## src/rtl/seg_disp_ctrl.sv

```systemverilog
// Binary-to-BCD display controller: double-dabble conversion, overflow
// handling and leading-zero blanking for an 8-digit seven-segment driver.
module seg_disp_ctrl #(
  parameter bit P_OVF_SAT  = 1'b1,
  parameter bit P_BLANK_EN = 1'b1
) (
  input  logic        clk,
  input  logic        rstn,
  input  logic [31:0] i_bin,
  input  logic        i_bin_valid,
  output logic        o_bin_ready,
  input  logic [2:0]  i_dp_pos,
  input  logic        i_hold,
  output logic [31:0] o_data,
  output logic [2:0]  o_sw_state,
  output logic        o_ovf,
  output logic        o_busy,
  output logic        o_upd
);

  typedef enum logic [1:0] {
    IDLE,
    SHIFT,
    BLANK,
    UPDATE
  } state_e;

  state_e      state_q, state_d;
  logic [31:0] bin_q, bin_d;
  logic [39:0] bcd_q, bcd_d;
  logic [4:0]  cnt_q, cnt_d;
  logic [2:0]  dp_q, dp_d;
  logic [31:0] disp_q, disp_d;
  logic        ovfr_q, ovfr_d;
  logic [31:0] data_q, data_d;
  logic [2:0]  sw_q, sw_d;
  logic        ovf_q, ovf_d;
  logic        upd_q, upd_d;

  logic        accept;
  logic [39:0] bcd_adj;
  logic [31:0] disp_calc;
  logic        ovf_calc;
  logic        run_zero;

  assign o_bin_ready = (state_q == IDLE) && !i_hold;
  assign accept      = i_bin_valid && o_bin_ready;
  assign o_busy      = (state_q != IDLE);
  assign o_data      = data_q;
  assign o_sw_state  = sw_q;
  assign o_ovf       = ovf_q;
  assign o_upd       = upd_q;

  always_comb begin
    bcd_adj = bcd_q;
    for (int i = 0; i < 10; i++) begin
      if (bcd_q[i*4 +: 4] >= 4'd5) begin
        bcd_adj[i*4 +: 4] = bcd_q[i*4 +: 4] + 4'd3;
      end
    end
  end

  // run_zero tracks "this digit and all above are zero", seeded by overflow
  always_comb begin
    ovf_calc  = |bcd_q[39:32];
    disp_calc = bcd_q[31:0];
    run_zero  = !ovf_calc;
    for (int k = 7; k >= 0; k--) begin
      run_zero = run_zero && (bcd_q[k*4 +: 4] == 4'd0);
      if (P_BLANK_EN && run_zero && (k != 0)
          && (k > int'(dp_q))) begin
        disp_calc[k*4 +: 4] = 4'hA;
      end
    end
    if (ovf_calc && P_OVF_SAT) begin
      disp_calc = 32'h9999_9999;
    end
  end

  always_comb begin
    state_d = state_q;
    bin_d   = bin_q;
    bcd_d   = bcd_q;
    cnt_d   = cnt_q;
    dp_d    = dp_q;
    disp_d  = disp_q;
    ovfr_d  = ovfr_q;
    data_d  = data_q;
    sw_d    = sw_q;
    ovf_d   = ovf_q;
    upd_d   = 1'b0;
    unique case (state_q)
      IDLE: begin
        if (accept) begin
          bin_d   = i_bin;
          dp_d    = i_dp_pos;
          bcd_d   = '0;
          cnt_d   = '0;
          state_d = SHIFT;
        end
      end
      SHIFT: begin
        {bcd_d, bin_d} = {bcd_adj, bin_q} << 1;
        cnt_d = cnt_q + 5'd1;
        if (cnt_q == 5'd31) begin
          state_d = BLANK;
        end
      end
      BLANK: begin
        disp_d  = disp_calc;
        ovfr_d  = ovf_calc;
        state_d = UPDATE;
      end
      UPDATE: begin
        data_d  = disp_q;
        sw_d    = dp_q;
        ovf_d   = ovfr_q;
        upd_d   = 1'b1;
        state_d = IDLE;
      end
      default: state_d = IDLE;
    endcase
  end

  always_ff @(posedge clk or negedge rstn) begin
    if (!rstn) begin
      state_q <= IDLE;
      bin_q   <= '0;
      bcd_q   <= '0;
      cnt_q   <= '0;
      dp_q    <= '0;
      disp_q  <= '0;
      ovfr_q  <= 1'b0;
      data_q  <= 32'hAAAA_AAAA;
      sw_q    <= '0;
      ovf_q   <= 1'b0;
      upd_q   <= 1'b0;
    end else begin
      state_q <= state_d;
      bin_q   <= bin_d;
      bcd_q   <= bcd_d;
      cnt_q   <= cnt_d;
      dp_q    <= dp_d;
      disp_q  <= disp_d;
      ovfr_q  <= ovfr_d;
      data_q  <= data_d;
      sw_q    <= sw_d;
      ovf_q   <= ovf_d;
      upd_q   <= upd_d;
    end
  end

endmodule

```

## config.mk

```make
export PLATFORM = asap7
export DESIGN_NAME = seg_disp_ctrl
export DESIGN_NICKNAME = d
export VERILOG_FILES = /design/src/rtl/seg_disp_ctrl.sv
export SDC_FILE = /design/constraint.sdc
export NUM_CORES = 1
export LEC_CHECK = 0
export ABC_CLOCK_PERIOD_IN_PS = 510
export BUFFER_PORTS_ARGS = -buffer_cell BUFx3_ASAP7_75t_R
export CAP_MARGIN = 20
export CORE_MARGIN = 1.5
export CORE_UTILIZATION = 25
export CORNER = TC
export CTS_CLUSTER_SIZE = 20
export DETAILED_ROUTE_END_ITERATION = 8
export SKIP_LAST_GASP = 1
export SYNTH_ARGS = -nofsm -noshare
export SYNTH_HDL_FRONTEND = slang
export SYNTH_SLANG_ARGS = --single-unit
```

## constraint.sdc

```tcl
# times in ps, capacitances in fF
create_clock -name clk -period 510 [get_ports clk]
set_input_delay 51 -clock clk [delete_from_list [all_inputs] [get_ports clk]]
set_output_delay 51 -clock clk [all_outputs]
set_load 5 [all_outputs]
```

## asap7_excerpts/config.mk

```make
# From asap7/config.mk (excerpt)
# The design's config.mk overrides what is set with ?=.
export DONT_USE_CELLS          = *x1p*_ASAP7* *xp*_ASAP7*
export DONT_USE_CELLS          += SDF* ICG*
export IO_PLACER_H             ?= M4
export IO_PLACER_V             ?= M5
export PLACE_DENSITY ?= 0.60
export MIN_ROUTING_LAYER       ?= M2
export MIN_CLK_ROUTING_LAYER   ?= M4
export MAX_ROUTING_LAYER       ?= M7
```

## asap7_excerpts/tech.lef

```lef
# From asap7/lef/asap7_tech_1x_201209.lef (excerpt)
LAYER M2
  TYPE ROUTING ;
  DIRECTION HORIZONTAL ;
  WIDTH 0.018 ;
  PITCH 0.045 0.036 ;
END M2
LAYER M3
  TYPE ROUTING ;
  DIRECTION VERTICAL ;
  PITCH 0.036 ;
  WIDTH 0.018 ;
END M3
LAYER M4
  TYPE ROUTING ;
  DIRECTION HORIZONTAL ;
  PITCH 0.048 ;
  WIDTH 0.024 ;
END M4
LAYER M5
  TYPE ROUTING ;
  DIRECTION VERTICAL ;
  PITCH 0.048 ;
  WIDTH 0.024 ;
END M5
LAYER M6
  TYPE ROUTING ;
  DIRECTION HORIZONTAL ;
  PITCH 0.064 ;
  WIDTH 0.032 ;
END M6
LAYER M7
  TYPE ROUTING ;
  DIRECTION VERTICAL ;
  PITCH 0.064 ;
  WIDTH 0.032 ;
  TYPE ROUTING ;
  DIRECTION VERTICAL ;
END M7
# From asap7/lef/asap7sc7p5t_28_R_1x_220121a.lef (excerpt)
SITE asap7sc7p5t
  CLASS CORE ;
  SIZE 0.054 BY 0.270 ;
END asap7sc7p5t
```

## asap7_excerpts/setRC.tcl

```tcl
# From asap7/setRC.tcl (excerpt)
# kohm/um and fF/um, for estimates until the routed wires are extracted.
set_layer_rc -layer M2 -resistance 4.62311E-02 -capacitance 1.84542E-01
set_layer_rc -layer M3 -resistance 3.63251E-02 -capacitance 1.53955E-01
set_layer_rc -layer M4 -resistance 2.03083E-02 -capacitance 1.89434E-01
set_layer_rc -layer M5 -resistance 1.93005E-02 -capacitance 1.71593E-01
set_layer_rc -layer M6 -resistance 1.18619E-02 -capacitance 1.76146E-01
set_layer_rc -layer M7 -resistance 1.25311E-02 -capacitance 1.47030E-01
set_wire_rc -signal -resistance 3.23151E-02 -capacitance 1.73323E-01
set_wire_rc -clock -resistance 5.13971E-02 -capacitance 1.44549E-01
```

## asap7_excerpts/cells.lib

```liberty
/* An excerpt, not the whole library; the values are those that the flow read. It holds, for a
   selection of cell families, the type with the most total area after synthesis of run 1. Some
   cells of the worst setup path after synthesis of run 1 are included. Delay tables are given for
   some arcs of that path, cut to the rows and columns near its slews and loads. The other tables
   are samples, cut to their first index points. Units and nominal conditions, the same in each
   file, are given once. Everything else is left out. */
/* asap7/lib/NLDM/asap7sc7p5t_AO_RVT_TT_nldm_211120.lib.gz */
library (asap7sc7p5t_AO_RVT_TT_nldm_211120) {
  delay_model : table_lookup;
  capacitive_load_unit (1,ff);
  leakage_power_unit : "1pW";
  time_unit : "1ps";
  voltage_unit : "1V";
  input_threshold_pct_fall : 50;
  input_threshold_pct_rise : 50;
  nom_temperature : 25;
  nom_voltage : 0.7;
  output_threshold_pct_fall : 50;
  output_threshold_pct_rise : 50;
  slew_lower_threshold_pct_fall : 10;
  slew_lower_threshold_pct_rise : 10;
  slew_upper_threshold_pct_fall : 90;
  slew_upper_threshold_pct_rise : 90;
  operating_conditions (PVT_0P7V_25C) {
    process : 1;
    temperature : 25;
    voltage : 0.7;
  }
  power_lut_template (power_template_7x7_x1) {
    variable_1 : input_transition_time;
    variable_2 : total_output_net_capacitance;
  }
  cell (AO21x1_ASAP7_75t_R) {
    area : 0.08748;
    leakage_power () {
      value : 121.333;
    }
    pin (Y) {
      direction : output;
      function : "(A1 * A2) + (B)";
      internal_power () {
        related_pin : "B";
        when : "(!A1 * !A2)";
        rise_power (power_template_7x7_x1) {
          index_1 ("5, 10");
          index_2 ("0.72, 1.44, 2.88");
          values ( \
            "0.101072, 0.105126, 0.108445", \
            "0.096912, 0.100737, 0.104178" \
          );
        }
      }
    }
    pin (A1) {
      direction : input;
      capacitance : 0.556025;
    }
    pin (A2) {
      direction : input;
      capacitance : 0.57002;
    }
    pin (B) {
      direction : input;
      capacitance : 0.570737;
    }
  }
}
/* asap7/lib/NLDM/asap7sc7p5t_INVBUF_RVT_TT_nldm_220122.lib.gz */
library (asap7sc7p5t_INVBUF_RVT_TT_nldm_211120) {
  lu_table_template (delay_template_7x7_x1) {
    variable_1 : input_net_transition;
    variable_2 : total_output_net_capacitance;
  }
  cell (BUFx2_ASAP7_75t_R) {
    area : 0.0729;
    pin (Y) {
      direction : output;
      function : "A";
      timing () {
        related_pin : "A";
        timing_sense : positive_unate;
        timing_type : combinational;
        cell_fall (delay_template_7x7_x1) {
          index_1 ("20, 40, 80, 160");
          index_2 ("2.88, 5.76, 11.52, 23.04");
          values ( \
            "26.8191, 32.0155, 41.7962, 60.6564", \
            "33.4216, 38.7057, 48.4234, 67.1997", \
            "42.5447, 48.1008, 57.9234, 76.8625", \
            "55.2048, 61.1634, 71.2342, 90.1515" \
          );
        }
      }
    }
    pin (A) {
      direction : input;
      capacitance : 0.534279;
    }
  }
  cell (INVx1_ASAP7_75t_R) {
    area : 0.04374;
    leakage_power () {
      value : 51.1588;
    }
    pin (Y) {
      direction : output;
      function : "!A";
    }
    pin (A) {
      direction : input;
      capacitance : 0.619928;
    }
  }
}
/* asap7/lib/NLDM/asap7sc7p5t_OA_RVT_TT_nldm_211120.lib.gz */
library (asap7sc7p5t_OA_RVT_TT_nldm_211120) {
  cell (OA21x2_ASAP7_75t_R) {
    area : 0.10206;
    leakage_power () {
      value : 177.822;
    }
    pin (Y) {
      direction : output;
      function : "(A1 * B) + (A2 * B)";
    }
    pin (A1) {
      direction : input;
      capacitance : 0.554684;
    }
    pin (A2) {
      direction : input;
      capacitance : 0.584891;
    }
    pin (B) {
      direction : input;
      capacitance : 0.572654;
    }
  }
}
/* asap7/lib/NLDM/asap7sc7p5t_SEQ_RVT_TT_nldm_220123.lib */
library (asap7sc7p5t_SEQ_RVT_TT_nldm_220123) {
  lu_table_template (delay_template_7x7) {
    variable_1 : input_net_transition;
    variable_2 : total_output_net_capacitance;
  }
  power_lut_template (passive_power_template_7x1) {
    variable_1 : input_transition_time;
  }
  cell (DFFASRHQNx1_ASAP7_75t_R) {
    area : 0.37908;
    leakage_power () {
      value : 288.555;
    }
    pin (QN) {
      direction : output;
      function : "IQN";
      timing () {
        related_pin : "CLK";
        timing_sense : non_unate;
        timing_type : rising_edge;
        cell_fall (delay_template_7x7) {
          index_1 ("5, 10, 20");
          index_2 ("2.88, 5.76");
          values ( \
            "67.2161, 80.6453", \
            "68.9454, 82.3745", \
            "72.3062, 85.7377" \
          );
        }
      }
    }
    pin (CLK) {
      direction : input;
      capacitance : 0.462899;
      internal_power () {
        when : "(!D * !RESETN * !SETN * !QN)";
        rise_power (passive_power_template_7x1) {
          index_1 ("5, 10");
          values ( \
            "0.267014, 0.264108" \
          );
        }
      }
    }
    pin (D) {
      direction : input;
      capacitance : 0.561679;
    }
    pin (RESETN) {
      direction : input;
      capacitance : 0.73979;
    }
    pin (SETN) {
      direction : input;
      capacitance : 1.07945;
    }
    ff (IQN,IQNN) {
      clear : "!SETN";
      clocked_on : "CLK";
      next_state : "!D";
      preset : "!RESETN";
    }
  }
}
/* asap7/lib/NLDM/asap7sc7p5t_SIMPLE_RVT_TT_nldm_211120.lib.gz */
library (asap7sc7p5t_SIMPLE_RVT_TT_nldm_211120) {
  lu_table_template (delay_template_7x7_x1) {
    variable_1 : input_net_transition;
    variable_2 : total_output_net_capacitance;
  }
  cell (NAND2x1_ASAP7_75t_R) {
    area : 0.08748;
    leakage_power () {
      value : 91.2355;
    }
    pin (Y) {
      direction : output;
      function : "(!A) + (!B)";
      timing () {
        related_pin : "A";
        timing_sense : negative_unate;
        timing_type : combinational;
        cell_rise (delay_template_7x7_x1) {
          index_1 ("20, 40, 80");
          index_2 ("5.76, 11.52, 23.04");
          values ( \
            "36.0576, 58.8838, 104.254", \
            "43.7216, 66.2966, 111.945", \
            "58.3469, 81.6269, 126.7" \
          );
        }
      }
    }
    pin (A) {
      direction : input;
      capacitance : 0.990183;
    }
    pin (B) {
      direction : input;
      capacitance : 0.990331;
    }
  }
  cell (NOR2x1_ASAP7_75t_R) {
    area : 0.08748;
    pin (Y) {
      direction : output;
      function : "(!A * !B)";
      timing () {
        related_pin : "B";
        timing_sense : negative_unate;
        timing_type : combinational;
        cell_fall (delay_template_7x7_x1) {
          index_1 ("20, 40, 80, 160");
          index_2 ("2.88, 5.76, 11.52");
          values ( \
            "19.867, 29.299, 48.0189", \
            "26.2043, 36.3938, 55.0684", \
            "35.1044, 48.7026, 69.7167", \
            "47.2917, 66.0905, 94.0984" \
          );
        }
      }
    }
    pin (A) {
      direction : input;
      capacitance : 1.00136;
    }
    pin (B) {
      direction : input;
      capacitance : 1.01718;
    }
  }
}
```

# Cells and area after synthesis of run 1, for the excerpt's cell types
[synth_cells_by_type]
columns = ["lib_cell", "count", "area_um2"]
rows = [
  ["DFFASRHQNx1", 152, 57.620],
  ["AO21x1", 98, 8.573],
  ["OA21x2", 84, 8.573],
  ["NAND2x1", 79, 6.911],
  ["INVx1", 103, 4.505],
  ["BUFx2", 55, 4.010],
  ["NOR2x1", 5, 0.437],
  ["other types (30)", 214, 25.413],
  ["all cells", 790, 116.042],
]

# Cell delays on the worst setup path before layout of run 1
# No wires, ideal clock.
[synth_path_start]
kind = "flip-flop to output port"
launch_clk_at_ps = 0.0
[synth_arcs]
columns = ["lib_cell", "pins", "edges", "input_transition_ps", "load_fF", "cell_delay_ps"]
rows = [
  ["DFFASRHQNx1", "CLK->QN", "rise->fall", 0.0, 3.18, 66.9],
  ["BUFx2", "A->Y", "fall->fall", 40.0, 7.98, 42.5],
  ["BUFx2", "A->Y", "fall->fall", 31.4, 5.49, 35.3],
  ["NAND2x1", "A->Y", "fall->rise", 23.1, 6.02, 38.3],
  ["NOR2x1", "B->Y", "rise->fall", 60.1, 5.00, 39.4],
]
[synth_capture]
t_arrival_ps = 222.4
required_time_ps = 459.0
setup_slack_ps = 236.6

==> results of run 1 <==
==> power by group through the flow <==
stage	logic, mW	registers (mW)	clock network, mW
floorplan	0.921	0.606	0
CTS	0.953	0.679	0.434
global placement	0.943	0.684	0
detailed placement	0.950	0.686	0
finish	0.947	0.679	0.430
global route	0.995	0.690	0.448
==> per-stage QoR <==
step           worst slack (ps)  power, mW  instance area, µm²  hold WS (ps)
2_1_floorplan               237       1.53                 123          24.3
3_3_place_gp                164       1.63                 129          59.7
3_5_place_dp                164       1.64                 129          59.9
4_1_cts                     133       2.07                 138          3.60
5_1_grt                     114       2.13                 138          5.67
6_report                    115       2.06                 138          7.35
==> worst max-delay path, stage by stage (launching register included) <==
cell and delay [ps]:
DFFASRHQNx1_ASAP7_75t_R 94, BUFx6f_ASAP7_75t_R 46, NAND2x1_ASAP7_75t_R 48, NOR2x1_ASAP7_75t_R 17, BUFx3_ASAP7_75t_R 26
==> synth_stat cells, types with 13 or more instances <==
library cell,n,share of area
BUFx2_ASAP7_75t_R,55,0.035
INVx1_ASAP7_75t_R,103,0.039
DFFASRHQNx1_ASAP7_75t_R,152,0.50
NAND2x1_ASAP7_75t_R,79,0.060
OAI22x1_ASAP7_75t_R,30,0.038
OA21x2_ASAP7_75t_R,84,0.074
AO32x1_ASAP7_75t_R,13,0.013
OA211x2_ASAP7_75t_R,21,0.021
OAI21x1_ASAP7_75t_R,13,0.013
BUFx6f_ASAP7_75t_R,13,0.016
AND3x1_ASAP7_75t_R,38,0.029
AO21x1_ASAP7_75t_R,98,0.074
==> registers in the layout, indices dropped and copies added, names as in the netlist <==
signal	cells
bin_q	32
bcd_q	40
o_sw_state	3
o_ovf	1
cnt_q	5
state_q	2
ovfr_q	1
o_upd	1
o_data	32
dp_q	3
disp_q	32
==> cell families (layout without fill, tap and decap cells) <==
family | after synthesis | count (layout) | share of synthesized area
buffers and inverters | 179 | 231 | 0.0957
and+or+nand+nor | 167 | 167 | 0.134
xor gates and xnor gates | 9 | 9 | 0.0124
AOI/OAI and AO/OA | 282 | 282 | 0.261
other | 1 | 152 | 0.000377
DFF | 152 | 152 | 0.497
==> per-layer routing <==
| layer | wire length, µm | up-vias | share of wire | global-route usage |
|---|---|---|---|---|
| M1 | - | 2910 | - | - |
| M2 | 987 | 4423 | 0.43 | 0.116 |
| M3 | 1060 | 409 | 0.46 | 0.0836 |
| M4 | 219 | 37 | 0.095 | 0.0172 |
| M5 | 39 | 0 | 0.017 | 0.00977 |
| M6 | 0 | 0 | 0 | 0 |
| M7 | 0 | - | 0 | 0 |
==> placed cells by master, fill, tap and decap left out, types with 8 or more instances in the layout <==
cell type / n
DFFASRHQNx1_ASAP7_75t_R: 152
OAI21x1_ASAP7_75t_R: 13
XNOR2x2_ASAP7_75t_R: 9
AND4x1_ASAP7_75t_R: 9
OR3x1_ASAP7_75t_R: 11
AO21x1_ASAP7_75t_R: 98
OA21x2_ASAP7_75t_R: 84
INVx1_ASAP7_75t_R: 103
NAND2x1_ASAP7_75t_R: 79
AND2x2_ASAP7_75t_R: 8
AND3x1_ASAP7_75t_R: 38
BUFx3_ASAP7_75t_R: 83
TIEHIx1_ASAP7_75t_R: 152
OA211x2_ASAP7_75t_R: 21
BUFx16f_ASAP7_75t_R: 16
OAI22x1_ASAP7_75t_R: 30
AOI22x1_ASAP7_75t_R: 12
AO32x1_ASAP7_75t_R: 13
==> worst paths after layout <==
check                           start     endpoint  slack (ps)  depth (start not counted)
max in group asynchronous        rstn   o_data[17]         338                          3
min in group asynchronous        rstn    bin_q[14]          13                          2
hold / removal               i_bin[0]     bin_q[0]           7                          3
setup reg to reg           state_q[1]    bcd_q[13]         152                          3
hold reg to reg             disp_q[8]    disp_q[8]          59                          1
setup / recovery           state_q[1]  o_bin_ready         115                          4
==> layout make-up <==
type                    count  area share
flip-flops and latches    152       0.419
multi-input cells         458       0.343
repair buffers             95      0.0625
tie cells                 152      0.0483
clock buffers              18      0.0398
well taps                 158      0.0335
inverters                 104      0.0332
clock inverters            14      0.0208
==> what timing repair did <==
| action | CTS | global route |
|---|---|---|
| endpoints found under the setup margin | 0 | 0 |
| hold endpoints to repair | 4 | 1 |
| hold buffers | 4 | 1 |
==> flow_summary.html, run 1 <==
<table>
<tr><th>Metric</th><th>Value</th></tr>
<tr><th colspan="2">Run status</th></tr>
<tr><td>Status</td><td>complete, no violations</td></tr>
<tr><th colspan="2">Timing</th></tr>
<tr><td>Min Clock Period, post-route</td><td>395 ps</td></tr>
<tr><td>Peak Freq</td><td>2.53 GHz</td></tr>
<tr><td>Worst Clk Skew</td><td>8.22 ps</td></tr>
<tr><td>Final hold violations</td><td>0</td></tr>
<tr><td>Setup-violating endpoint count in the final report</td><td>0</td></tr>
<tr><td>Setup Total Neg Slack</td><td>0 ps</td></tr>
<tr><td>Setup repair after global routing missed its margin</td><td>no</td></tr>
<tr><td>Portion of the clock cycle consumed by the worst path in the final layout</td><td>0.775</td></tr>
<tr><td>Max-slew headroom at the worst pin</td><td>0.351</td></tr>
<tr><td>Final Max Slew Viols</td><td>0</td></tr>
<tr><td>Transition time of the tightest slew-check pin</td><td>208 ps</td></tr>
<tr><th colspan="2">Route</th></tr>
<tr><td>Number of detailed-route iterations in the first pass</td><td>4</td></tr>
<tr><td>Iteration-0 DRC count of the detailed router</td><td>230</td></tr>
<tr><td>Vias per cell</td><td>6.76</td></tr>
<tr><td>Number of vias in the routed layout</td><td>7779</td></tr>
<tr><td>Routed length per placed instance</td><td>2.01 µm</td></tr>
<tr><td>Final routed wirelength across all metal layers</td><td>2310 µm</td></tr>
<tr><td>Post-detailed-route DRC marker count</td><td>0</td></tr>
<tr><td>DRT antenna net count</td><td>0</td></tr>
<tr><th colspan="2">Final layout</th></tr>
<tr><td>Post-layout net count</td><td>1019</td></tr>
<tr><td>Antenna diode count</td><td>0</td></tr>
<tr><td>Area growth from synthesis to layout</td><td>18.6%</td></tr>
<tr><td>Final cell utilization of the core</td><td>0.300</td></tr>
<tr><td>Multi-input logic area</td><td>47.3 µm²</td></tr>
<tr><td>Count of filler cells inserted in the layout</td><td>2025</td></tr>
<tr><td>Sequential Area</td><td>57.6 µm²</td></tr>
<tr><td>Final std cells w/o fill</td><td>1151</td></tr>
<tr><td>Fraction of layout cells with a size suffix above 1</td><td>0.267</td></tr>
<tr><th colspan="2">GRT</th></tr>
<tr><td>Global-route wire length before repair</td><td>3660 µm</td></tr>
<tr><td>Total routing usage reported by global routing</td><td>0.0460</td></tr>
<tr><td>Largest net degree at the start of global routing</td><td>77</td></tr>
<tr><td>Vias in the first global route</td><td>6818</td></tr>
<tr><td>Overflow left after global routing</td><td>0</td></tr>
<tr><th colspan="2">Placed design</th></tr>
<tr><td>Post-detailed-placement half-perimeter wirelength</td><td>1530 µm</td></tr>
<tr><td>DP Cell Count</td><td>1114</td></tr>
<tr><td>Number of buffer cells added on primary ports</td><td>77</td></tr>
<tr><td>Gp weighted congestion</td><td>0.524</td></tr>
<tr><th colspan="2">Worst setup path</th></tr>
<tr><td>Arrival time at the worst endpoint</td><td>344 ps</td></tr>
<tr><td>Max Fanout on Critical Path</td><td>76</td></tr>
<tr><td>Critical path class</td><td>flop to output port</td></tr>
<tr><td>Startpoint kind of the worst setup timing path</td><td>flop</td></tr>
<tr><td>Required time of the critical path</td><td>459 ps</td></tr>
<tr><td>Nature of the critical path endpoint</td><td>output port</td></tr>
<tr><th colspan="2">CTS</th></tr>
<tr><td>Setup Fix Bufs, Post-CTS</td><td>0</td></tr>
<tr><td>Resized cells post-CTS</td><td>0</td></tr>
<tr><td>Maximum number of buffers from clock root to sink</td><td>2</td></tr>
<tr><td>Deepest level of the CTS H-tree</td><td>4</td></tr>
<tr><td>Clk pin slew, worst setup/hold paths</td><td>15 ps</td></tr>
<tr><td>Number of clock sinks</td><td>152</td></tr>
<tr><td>Clk root buf</td><td>BUFx8_ASAP7_75t_R</td></tr>
<tr><td>Cts bufs inserted</td><td>17</td></tr>
<tr><td>Insertion delay to the later sink of the worst-skew pair</td><td>81 ps</td></tr>
<tr><td>CTS tree</td><td>built</td></tr>
<tr><th colspan="2">Power and ir drop</th></tr>
<tr><td>Clk pwr share</td><td>0.209</td></tr>
<tr><td>Power Density</td><td>14900 mW/mm²</td></tr>
<tr><td>Int Power</td><td>1.27 mW</td></tr>
<tr><td>Worst voltage drop across the vdd grid</td><td>0.00627 V</td></tr>
<tr><td>Net switching power</td><td>0.788 mW</td></tr>
<tr><td>Combinational fraction of design power</td><td>0.461</td></tr>
<tr><td>Sequential group share of total power</td><td>0.330</td></tr>
<tr><td>Leak Pwr</td><td>93.8 nW</td></tr>
<tr><td>Switching portion of total power</td><td>0.383</td></tr>
<tr><th colspan="2">Floorplan</th></tr>
<tr><td>Die outline area</td><td>602 µm²</td></tr>
<tr><td>Top-level I/O count</td><td>78</td></tr>
<tr><td>Vert. Die Dim</td><td>24.5 µm</td></tr>
<tr><td>Die outline width</td><td>24.5 µm</td></tr>
<tr><td>Core ar.</td><td>458 µm²</td></tr>
<tr><td>Initial core utilization</td><td>0.253</td></tr>
<tr><td>Row count</td><td>79</td></tr>
<tr><th colspan="2">Yosys</th></tr>
<tr><td>Total standard cell area after synthesis</td><td>116 µm²</td></tr>
<tr><td>YS warnings</td><td>1</td></tr>
<tr><td>Synthesized area per cell</td><td>0.147 µm²</td></tr>
<tr><td>Netlist cell types</td><td>37</td></tr>
<tr><td>Instance count of the mapped netlist</td><td>790</td></tr>
<tr><td>Dominant register cell in the synthesized netlist</td><td>DFFASRHQNx1_ASAP7_75t_R</td></tr>
<tr><td>Proportion of synthesized flip-flops having asynchronous set or reset</td><td>1.00</td></tr>
<tr><td>Number of storage elements in the synthesis netlist</td><td>152</td></tr>
<tr><td>Sequential-to-total area share from yosys stat</td><td>0.497</td></tr>
<tr><th colspan="2">Worst hold path</th></tr>
<tr><td>Worst hold-check path type</td><td>primary input to flop</td></tr>
<tr><th colspan="2">Run</th></tr>
<tr><td>Max Cap Viol</td><td>0</td></tr>
</table>
No activity file was read; power rests on OpenSTA's default activity.
==> run 2: changes to the inputs <==
--- a/config.mk
+++ b/config.mk
@@ -5,7 +5,8 @@
 export SDC_FILE = /design/constraint.sdc
 export NUM_CORES = 1
 export LEC_CHECK = 0
-export ABC_CLOCK_PERIOD_IN_PS = 510
+export ABC_AREA = 1
+export ABC_CLOCK_PERIOD_IN_PS = 410
 export BUFFER_PORTS_ARGS = -buffer_cell BUFx3_ASAP7_75t_R
 export CAP_MARGIN = 20
 export CORE_MARGIN = 1.5
==> constraint.sdc (replaced) <==
# times in ps, capacitances in fF
create_clock -name clk -period 410 [get_ports clk]
set_input_delay 41 -clock clk [delete_from_list [all_inputs] [get_ports clk]]
set_output_delay 41 -clock clk [all_outputs]
set_load 5 [all_outputs]
==> run 2 against run 1 <==
Against the previous run: clock-buffer cell count rose by 6; sequential share of layout area grew 0.80 points; first-iteration DRC count shrank 28%; clock power shrank 7.9%; largest power group unchanged; area after synthesis fell by 5.6%.
==> flow_summary.html, run 2 <==
<table>
<tr><th>Metric</th><th>Value</th></tr>
<tr><th colspan="2">Floorplan</th></tr>
<tr><td>Die outline area</td><td>573 µm²</td></tr>
<tr><td>Initial core utilization</td><td>0.252</td></tr>
<tr><td>Vert. Die Dim</td><td>23.9 µm</td></tr>
<tr><td>Top-level I/O count</td><td>78</td></tr>
<tr><td>Row count</td><td>77</td></tr>
<tr><td>Die outline width</td><td>23.9 µm</td></tr>
<tr><td>Core ar.</td><td>434 µm²</td></tr>
<tr><th colspan="2">Timing</th></tr>
<tr><td>Min Clock Period, post-route</td><td>340 ps</td></tr>
<tr><td>Worst Clk Skew</td><td>9.51 ps</td></tr>
<tr><td>Setup repair after global routing missed its margin</td><td>no</td></tr>
<tr><td>Hold_ws</td><td>8.51 ps</td></tr>
<tr><td>Portion of the clock cycle consumed by the worst path in the final layout</td><td>0.830</td></tr>
<tr><td>Final hold violations</td><td>0</td></tr>
<tr><td>Setup Total Neg Slack</td><td>0 ps</td></tr>
<tr><td>Transition time of the tightest slew-check pin</td><td>200 ps</td></tr>
<tr><td>Setup-violating endpoint count in the final report</td><td>0</td></tr>
<tr><td>Final Max Slew Viols</td><td>0</td></tr>
<tr><td>Peak Freq</td><td>2.94 GHz</td></tr>
<tr><td>Max-slew headroom at the worst pin</td><td>0.376</td></tr>
<tr><th colspan="2">Power and ir drop</th></tr>
<tr><td>Sequential group share of total power</td><td>0.346</td></tr>
<tr><td>Total Power Consumption</td><td>2.43 mW</td></tr>
<tr><td>Leak Pwr</td><td>87.6 nW</td></tr>
<tr><td>Worst voltage drop across the vdd grid</td><td>0.00606 V</td></tr>
<tr><td>Switching portion of total power</td><td>0.404</td></tr>
<tr><td>Power Density</td><td>18000 mW/mm²</td></tr>
<tr><td>Combinational fraction of design power</td><td>0.491</td></tr>
<tr><td>Int Power</td><td>1.45 mW</td></tr>
<tr><td>Clk pwr share</td><td>0.163</td></tr>
<tr><td>Net switching power</td><td>0.981 mW</td></tr>
<tr><th colspan="2">Yosys</th></tr>
<tr><td>Library cell with the largest summed area after synthesis</td><td>DFFASRHQNx1_ASAP7_75t_R</td></tr>
<tr><td>Top-count cell post-synth</td><td>DFFASRHQNx1_ASAP7_75t_R</td></tr>
<tr><td>Instance count of the mapped netlist</td><td>740</td></tr>
<tr><td>Sequential-to-total area share from yosys stat</td><td>0.526</td></tr>
<tr><td>Synth cell count leaders</td><td>DFFASRHQNx1_ASAP7_75t_R (152), INVx1_ASAP7_75t_R (120), NAND2x1_ASAP7_75t_R (87)</td></tr>
<tr><td>Cell types with the largest area share after synthesis</td><td>DFFASRHQNx1_ASAP7_75t_R (53%), NAND2x1_ASAP7_75t_R (6.9%), AO21x1_ASAP7_75t_R (5.9%)</td></tr>
<tr><td>YS warnings</td><td>1</td></tr>
<tr><td>Synthesized area per cell</td><td>0.148 µm²</td></tr>
<tr><td>Netlist cell types</td><td>35</td></tr>
<tr><td>Proportion of synthesized flip-flops having asynchronous set or reset</td><td>1.00</td></tr>
<tr><td>Number of storage elements in the synthesis netlist</td><td>152</td></tr>
<tr><td>Total standard cell area after synthesis</td><td>110 µm²</td></tr>
<tr><td>Share of the synthesized area in the top cell type</td><td>0.526</td></tr>
<tr><td>Dominant register cell in the synthesized netlist</td><td>DFFASRHQNx1_ASAP7_75t_R</td></tr>
<tr><th colspan="2">Run</th></tr>
<tr><td>Max Cap Viol</td><td>0</td></tr>
<tr><th colspan="2">Worst setup path</th></tr>
<tr><td>Startpoint kind of the worst setup timing path</td><td>flop</td></tr>
<tr><td>Critical path class</td><td>flop to flop</td></tr>
<tr><td>Launch point of the worst path</td><td>state_q[1]</td></tr>
<tr><td>Max Fanout on Critical Path</td><td>64</td></tr>
<tr><td>Required time of the critical path</td><td>479 ps</td></tr>
<tr><td>Termination of the worst setup path</td><td>o_data[28]</td></tr>
<tr><td>Flop-to-flop setup slack</td><td>70 ps</td></tr>
<tr><td>Number of cells on the worst reg-to-reg path</td><td>5</td></tr>
<tr><td>Terminus of the critical flop-to-flop path</td><td>o_data[28]</td></tr>
<tr><td>R2r startpoint</td><td>state_q[1]</td></tr>
<tr><td>Nature of the critical path endpoint</td><td>flop</td></tr>
<tr><td>Arrival time at the worst endpoint</td><td>409 ps</td></tr>
<tr><th colspan="2">Final layout</th></tr>
<tr><td>Largest register by flop count</td><td>bcd_q</td></tr>
<tr><td>Count of filler cells inserted in the layout</td><td>2007</td></tr>
<tr><td>Post-layout net count</td><td>1054</td></tr>
<tr><td>Fraction of layout cells with a size suffix above 1</td><td>0.263</td></tr>
<tr><td>Most frequent cells in the layout</td><td>DFFASRHQNx1_ASAP7_75t_R (152), TIEHIx1_ASAP7_75t_R (152), INVx1_ASAP7_75t_R (120)</td></tr>
<tr><td>Antenna diode count</td><td>0</td></tr>
<tr><td>Area growth from synthesis to layout</td><td>23.2%</td></tr>
<tr><td>Flip-flop count of the largest register after layout</td><td>40</td></tr>
<tr><th colspan="2">CTS</th></tr>
<tr><td>Number of clock sinks</td><td>152</td></tr>
<tr><td>Insertion delay to the later sink of the worst-skew pair</td><td>89 ps</td></tr>
<tr><td>Maximum number of buffers from clock root to sink</td><td>2</td></tr>
<tr><td>Setup Fix Bufs, Post-CTS</td><td>0</td></tr>
<tr><td>Deepest level of the CTS H-tree</td><td>4</td></tr>
<tr><td>Cts bufs inserted</td><td>17</td></tr>
<tr><td>Clk root buf</td><td>BUFx4_ASAP7_75t_R</td></tr>
<tr><td>Clk pin slew, worst setup/hold paths</td><td>17 ps</td></tr>
<tr><td>CTS tree</td><td>built</td></tr>
<tr><th colspan="2">Route</th></tr>
<tr><td>Number of detailed-route iterations in the first pass</td><td>3</td></tr>
<tr><td>Post-detailed-route DRC marker count</td><td>0</td></tr>
<tr><td>Number of vias in the routed layout</td><td>7319</td></tr>
<tr><td>Iteration-0 DRC count of the detailed router</td><td>166</td></tr>
<tr><td>Final routed wirelength across all metal layers</td><td>2210 µm</td></tr>
<tr><td>DRT antenna net count</td><td>0</td></tr>
<tr><td>Vias per cell</td><td>6.19</td></tr>
<tr><td>Routed length per placed instance</td><td>1.87 µm</td></tr>
<tr><th colspan="2">GRT</th></tr>
<tr><td>Largest net degree at the start of global routing</td><td>65</td></tr>
<tr><td>Vias in the first global route</td><td>6660</td></tr>
<tr><td>Total routing usage reported by global routing</td><td>0.0484</td></tr>
<tr><td>Overflow left after global routing</td><td>0</td></tr>
<tr><td>Global-route wire length before repair</td><td>3510 µm</td></tr>
<tr><th colspan="2">Run status</th></tr>
<tr><td>Status</td><td>complete, no violations</td></tr>
<tr><th colspan="2">Placed design</th></tr>
<tr><td>Post-detailed-placement half-perimeter wirelength</td><td>1530 µm</td></tr>
<tr><td>Gp weighted congestion</td><td>0.530</td></tr>
<tr><td>Number of buffer cells added on primary ports</td><td>77</td></tr>
<tr><th colspan="2">Worst hold path</th></tr>
<tr><td>Worst hold-check path type</td><td>primary input to asynchronous set/reset pin</td></tr>
</table>
## run 2: changes by cell type after synthesis, moves of 23 or more
| cell | change |
|---|---|
| AO21x1_ASAP7_75t_R | -24 |
| NOR2x1_ASAP7_75t_R | +64 |
| AO32x1_ASAP7_75t_R | +23 |
| AND3x1_ASAP7_75t_R | -31 |
| OAI22x1_ASAP7_75t_R | -28 |
| OA21x2_ASAP7_75t_R | -34 |
| BUFx2_ASAP7_75t_R | -29 |
## run 2: critical path, stage by stage, from the launching register on
cell and delay [ps]:
DFFASRHQNx1_ASAP7_75t_R 68, BUFx3_ASAP7_75t_R 45, NOR2x1_ASAP7_75t_R 59, BUFx24_ASAP7_75t_R 54, NAND2x1_ASAP7_75t_R 29, OA21x2_ASAP7_75t_R 25
## run 2: worst min path at each step
stage | slack, ps | to | cells after the start
3_5_place_dp | 61 | disp_q[0] | 1
4_1_cts | 0.09 | bin_q[0] | 3
2_1_floorplan | 14 | o_data[11] | 0
3_3_place_gp | 61 | disp_q[3] | 1
5_1_grt | 2 | bin_q[18] | 4
6_report | 9 | bcd_q[11] | 4
## run 2: kinds of logic after synthesis
logic type,count (synthesis),share of synthesized area
compound gates,225,0.222
flops,152,0.526
xor+xnor,10,0.0146
buf+inv,160,0.0798
other cells,1,0.000399
simple gates,192,0.157
## run 2: timing repair
item                      in CTS  in global routing
hold endpoints to repair      76                  1
hold buffers                  47                  1
gates resized for setup        0                  0
## run 2: layer usage
metal	wire length [µm]	part of all wire	track usage
M3	1040	0.47	0.0898
M2	967	0.44	0.119
M5	41	0.019	0.0124
M7	0	0	0
M6	0	0	0
M4	160	0.072	0.0170
## run 2: power groups by stage
stage | sequential (mW) | clock, mW | combinational (mW)
global placement | 0.850 | 0 | 1.18
CTS | 0.842 | 0.403 | 1.20
detailed placement | 0.851 | 0 | 1.19
finish | 0.841 | 0.396 | 1.19
floorplan | 0.828 | 0 | 1.02
global route | 0.854 | 0.418 | 1.26
## run 2: per-stage QoR
stage	utilization	std cells	cell area (µm²)	setup WS, ps
floorplan	-	891	116	129
finish	0.311	1182	135	69.5
CTS	0.311	1181	135	73.9
global placement	0.291	1102	126	82.1
global route	0.311	1182	135	62.4
detailed placement	0.291	1102	126	80.7
## run 2: layout make-up
cell class | instances | area, µm² | area share
Timing Repair Buffer | 142 | 12.5 | 0.0925
Sequential cell | 152 | 57.6 | 0.427
Tie cell | 152 | 6.65 | 0.0492
Clock inverter | 8 | 0.962 | 0.00713
Clock buffer | 24 | 4.21 | 0.0312
Inverter | 123 | 5.45 | 0.0404
Tap cell | 154 | 4.49 | 0.0333
Multi-Input combinational cell | 427 | 43.2 | 0.320
==> run 3: changes to the inputs <==
--- a/config.mk
+++ b/config.mk
@@ -5,8 +5,8 @@
 export SDC_FILE = /design/constraint.sdc
 export NUM_CORES = 1
 export LEC_CHECK = 0
-export ABC_AREA = 1
-export ABC_CLOCK_PERIOD_IN_PS = 410
+export ABC_AREA = 0
+export ABC_CLOCK_PERIOD_IN_PS = 350
 export BUFFER_PORTS_ARGS = -buffer_cell BUFx3_ASAP7_75t_R
 export CAP_MARGIN = 20
 export CORE_MARGIN = 1.5
==> constraint.sdc (replaced) <==
# times in ps, capacitances in fF
create_clock -name clk -period 350 [get_ports clk]
set_input_delay 35 -clock clk [delete_from_list [all_inputs] [get_ports clk]]
set_output_delay 35 -clock clk [all_outputs]
set_load 5 [all_outputs]
==> run 3 against run 2 <==
Against the previous run: core utilization decreased by 0.12 points; clock-buffer cell count decreased by 4; die area increased by 5.1%; critical path depth decreased by 1; power increased by 25%; sequential power increased by 13%; highest routed layer unchanged.
==> flow_summary.html, run 3 (synthesis results as in run 1) <==
<table>
<tr><th>Metric</th><th>Value</th></tr>
<tr><th colspan="2">Run status</th></tr>
<tr><td>Status</td><td>complete, no violations</td></tr>
<tr><th colspan="2">Timing</th></tr>
<tr><td>Portion of the clock cycle consumed by the worst path in the final layout</td><td>0.988</td></tr>
<tr><td>Final hold violations</td><td>0</td></tr>
<tr><td>Final Max Slew Viols</td><td>0</td></tr>
<tr><td>Min Clock Period, post-route</td><td>346 ps</td></tr>
<tr><td>Worst Clk Skew</td><td>7.14 ps</td></tr>
<tr><td>Peak Freq</td><td>2.89 GHz</td></tr>
<tr><td>Transition time of the tightest slew-check pin</td><td>170 ps</td></tr>
<tr><td>Setup-violating endpoint count in the final report</td><td>0</td></tr>
<tr><td>Setup repair after global routing missed its margin</td><td>no</td></tr>
<tr><td>Worst setup margin</td><td>4.25 ps</td></tr>
<tr><td>Setup Total Neg Slack</td><td>0 ps</td></tr>
<tr><td>Max-slew headroom at the worst pin</td><td>0.470</td></tr>
<tr><td>Hold_ws</td><td>8.55 ps</td></tr>
<tr><th colspan="2">Route</th></tr>
<tr><td>Final routed wirelength across all metal layers</td><td>2410 µm</td></tr>
<tr><td>Vias per cell</td><td>6.68</td></tr>
<tr><td>M4 WL</td><td>181 µm</td></tr>
<tr><td>Amount of wire on M3 after detailed routing</td><td>1110 µm</td></tr>
<tr><td>Routed length per placed instance</td><td>1.99 µm</td></tr>
<tr><td>Topmost layer with routed signal wires</td><td>M5</td></tr>
<tr><td>M2 wire length</td><td>1080 µm</td></tr>
<tr><td>Number of detailed-route iterations in the first pass</td><td>4</td></tr>
<tr><td>Number of vias in the routed layout</td><td>8102</td></tr>
<tr><td>Iteration-0 DRC count of the detailed router</td><td>196</td></tr>
<tr><td>Post-detailed-route DRC marker count</td><td>0</td></tr>
<tr><td>DRT antenna net count</td><td>0</td></tr>
<tr><th colspan="2">CTS</th></tr>
<tr><td>CTS tree</td><td>built</td></tr>
<tr><td>Maximum number of buffers from clock root to sink</td><td>2</td></tr>
<tr><td>Clk root buf</td><td>BUFx8_ASAP7_75t_R</td></tr>
<tr><td>Number of clock sinks</td><td>152</td></tr>
<tr><td>Cts bufs inserted</td><td>17</td></tr>
<tr><td>Insertion delay to the later sink of the worst-skew pair</td><td>80 ps</td></tr>
<tr><td>Deepest level of the CTS H-tree</td><td>4</td></tr>
<tr><td>Clk pin slew, worst setup/hold paths</td><td>13 ps</td></tr>
<tr><td>Resized cells post-CTS</td><td>0</td></tr>
<tr><th colspan="2">Final layout</th></tr>
<tr><td>Fraction of layout cells with a size suffix above 1</td><td>0.309</td></tr>
<tr><td>Summed area of non-filler cells in the final layout</td><td>142 µm²</td></tr>
<tr><td>Post-layout net count</td><td>1080</td></tr>
<tr><td>Largest register by flop count</td><td>bcd_q</td></tr>
<tr><td>Count of filler cells inserted in the layout</td><td>2067</td></tr>
<tr><td>Antenna diode count</td><td>0</td></tr>
<tr><td>Final std cells w/o fill</td><td>1212</td></tr>
<tr><td>Final cell utilization of the core</td><td>0.310</td></tr>
<tr><td>Flip-flop count of the largest register after layout</td><td>40</td></tr>
<tr><td>Multi-input logic area</td><td>47.3 µm²</td></tr>
<tr><td>Most frequent cells in the layout</td><td>DFFASRHQNx1_ASAP7_75t_R (152), TIEHIx1_ASAP7_75t_R (152), BUFx3_ASAP7_75t_R (104)</td></tr>
<tr><td>Sequential Area</td><td>57.6 µm²</td></tr>
<tr><td>Area growth from synthesis to layout</td><td>22.3%</td></tr>
<tr><th colspan="2">Power and ir drop</th></tr>
<tr><td>Switching portion of total power</td><td>0.378</td></tr>
<tr><td>Worst voltage drop across the vdd grid</td><td>0.00790 V</td></tr>
<tr><td>Leak Pwr</td><td>99.9 nW</td></tr>
<tr><td>Total Power Consumption</td><td>3.04 mW</td></tr>
<tr><td>Combinational fraction of design power</td><td>0.482</td></tr>
<tr><td>Int Power</td><td>1.89 mW</td></tr>
<tr><td>Net switching power</td><td>1.15 mW</td></tr>
<tr><td>Power Density</td><td>21400 mW/mm²</td></tr>
<tr><td>Sequential group share of total power</td><td>0.312</td></tr>
<tr><td>Clk pwr share</td><td>0.206</td></tr>
<tr><th colspan="2">Worst setup path</th></tr>
<tr><td>Critical path class</td><td>flop to output port</td></tr>
<tr><td>Max Fanout on Critical Path</td><td>52</td></tr>
<tr><td>Startpoint kind of the worst setup timing path</td><td>flop</td></tr>
<tr><td>Largest incremental delay on the critical path</td><td>78 ps</td></tr>
<tr><td>Required time of the critical path</td><td>315 ps</td></tr>
<tr><td>Nature of the critical path endpoint</td><td>output port</td></tr>
<tr><td>Slowest cell on crit path</td><td>DFFASRHQNx1_ASAP7_75t_R</td></tr>
<tr><td>List of cells traversed by the critical path</td><td>BUFx6f -&gt; NAND2x1 -&gt; NOR2x1 -&gt; BUFx3</td></tr>
<tr><td>Arrival time at the worst endpoint</td><td>311 ps</td></tr>
<tr><th colspan="2">GRT</th></tr>
<tr><td>Largest net degree at the start of global routing</td><td>53</td></tr>
<tr><td>Vias in the first global route</td><td>7321</td></tr>
<tr><td>Total routing usage reported by global routing</td><td>0.0487</td></tr>
<tr><td>Global-route wire length before repair</td><td>3870 µm</td></tr>
<tr><td>Overflow left after global routing</td><td>0</td></tr>
<tr><th colspan="2">Floorplan</th></tr>
<tr><td>Vert. Die Dim</td><td>24.5 µm</td></tr>
<tr><td>Row count</td><td>79</td></tr>
<tr><td>Top-level I/O count</td><td>78</td></tr>
<tr><td>Die outline width</td><td>24.5 µm</td></tr>
<tr><td>Die outline area</td><td>602 µm²</td></tr>
<tr><td>Initial core utilization</td><td>0.253</td></tr>
<tr><td>Core ar.</td><td>458 µm²</td></tr>
<tr><th colspan="2">Placed design</th></tr>
<tr><td>Placement Setup Slack</td><td>60.7 ps</td></tr>
<tr><td>Gp weighted congestion</td><td>0.530</td></tr>
<tr><td>Post-detailed-placement half-perimeter wirelength</td><td>1650 µm</td></tr>
<tr><td>Number of buffer cells added on primary ports</td><td>77</td></tr>
<tr><td>Placed cell areas</td><td>131 µm²</td></tr>
<tr><td>DP Cell Count</td><td>1138</td></tr>
<tr><th colspan="2">Run</th></tr>
<tr><td>Max Cap Viol</td><td>0</td></tr>
<tr><th colspan="2">Worst hold path</th></tr>
<tr><td>Worst hold-check path type</td><td>primary input to asynchronous set/reset pin</td></tr>
</table>
-- run 3: worst max-delay path: cells and delay by family, from the launching register on --
family / cells / cell delay, ps
simple gates: 2 / 59
flops: 1 / 78
buf+inv: 2 / 64
-- run 3: final timing paths --
path | from | endpoint | slack [ps] | depth (start not counted)
worst max-delay path | state_q[1] | o_bin_ready | 4 | 4
max in group asynchronous | rstn | bcd_q[38] | 236 | 5
worst min register to register | disp_q[20] | disp_q[20] | 59 | 1
worst min-delay path | rstn | bcd_q[31] | 9 | 4
min in group clk | i_bin[0] | bin_q[0] | 10 | 4
worst max register to register | state_q[1] | bin_q[21] | 38 | 5
-- run 3: repair_timing --
item	in CTS	in global routing
hold buffers	43	0
setup buffers	0	0
endpoints found under the setup margin	1	0
endpoints found under the hold margin	72	0
-- run 3: cell type report --
class	count	area share
Sequential cell	152	0.406
Multi-Input combinational cell	458	0.333
Timing Repair Buffer	156	0.0955
Tie cell	152	0.0468
Clock buffer	20	0.0408
Tap cell	158	0.0325
Inverter	104	0.0321
Clock inverter	12	0.0135
-- run 3: metal layers --
metal	GRT usage	vias to the layer above
M7	0	-
M6	0	0
M5	0.00899	0
M1	-	3032
M4	0.0142	35
M2	0.125	4625
M3	0.0905	410
-- run 3: power groups by stage --
stage | Clock, mW | Combinational [mW] | Sequential, mW
3_5_place_dp | 0 | 1.46 | 0.958
2_1_floorplan | 0 | 1.34 | 0.883
5_1_grt | 0.649 | 1.54 | 0.963
4_1_cts | 0.631 | 1.47 | 0.948
3_3_place_gp | 0 | 1.45 | 0.955
6_report | 0.625 | 1.46 | 0.947
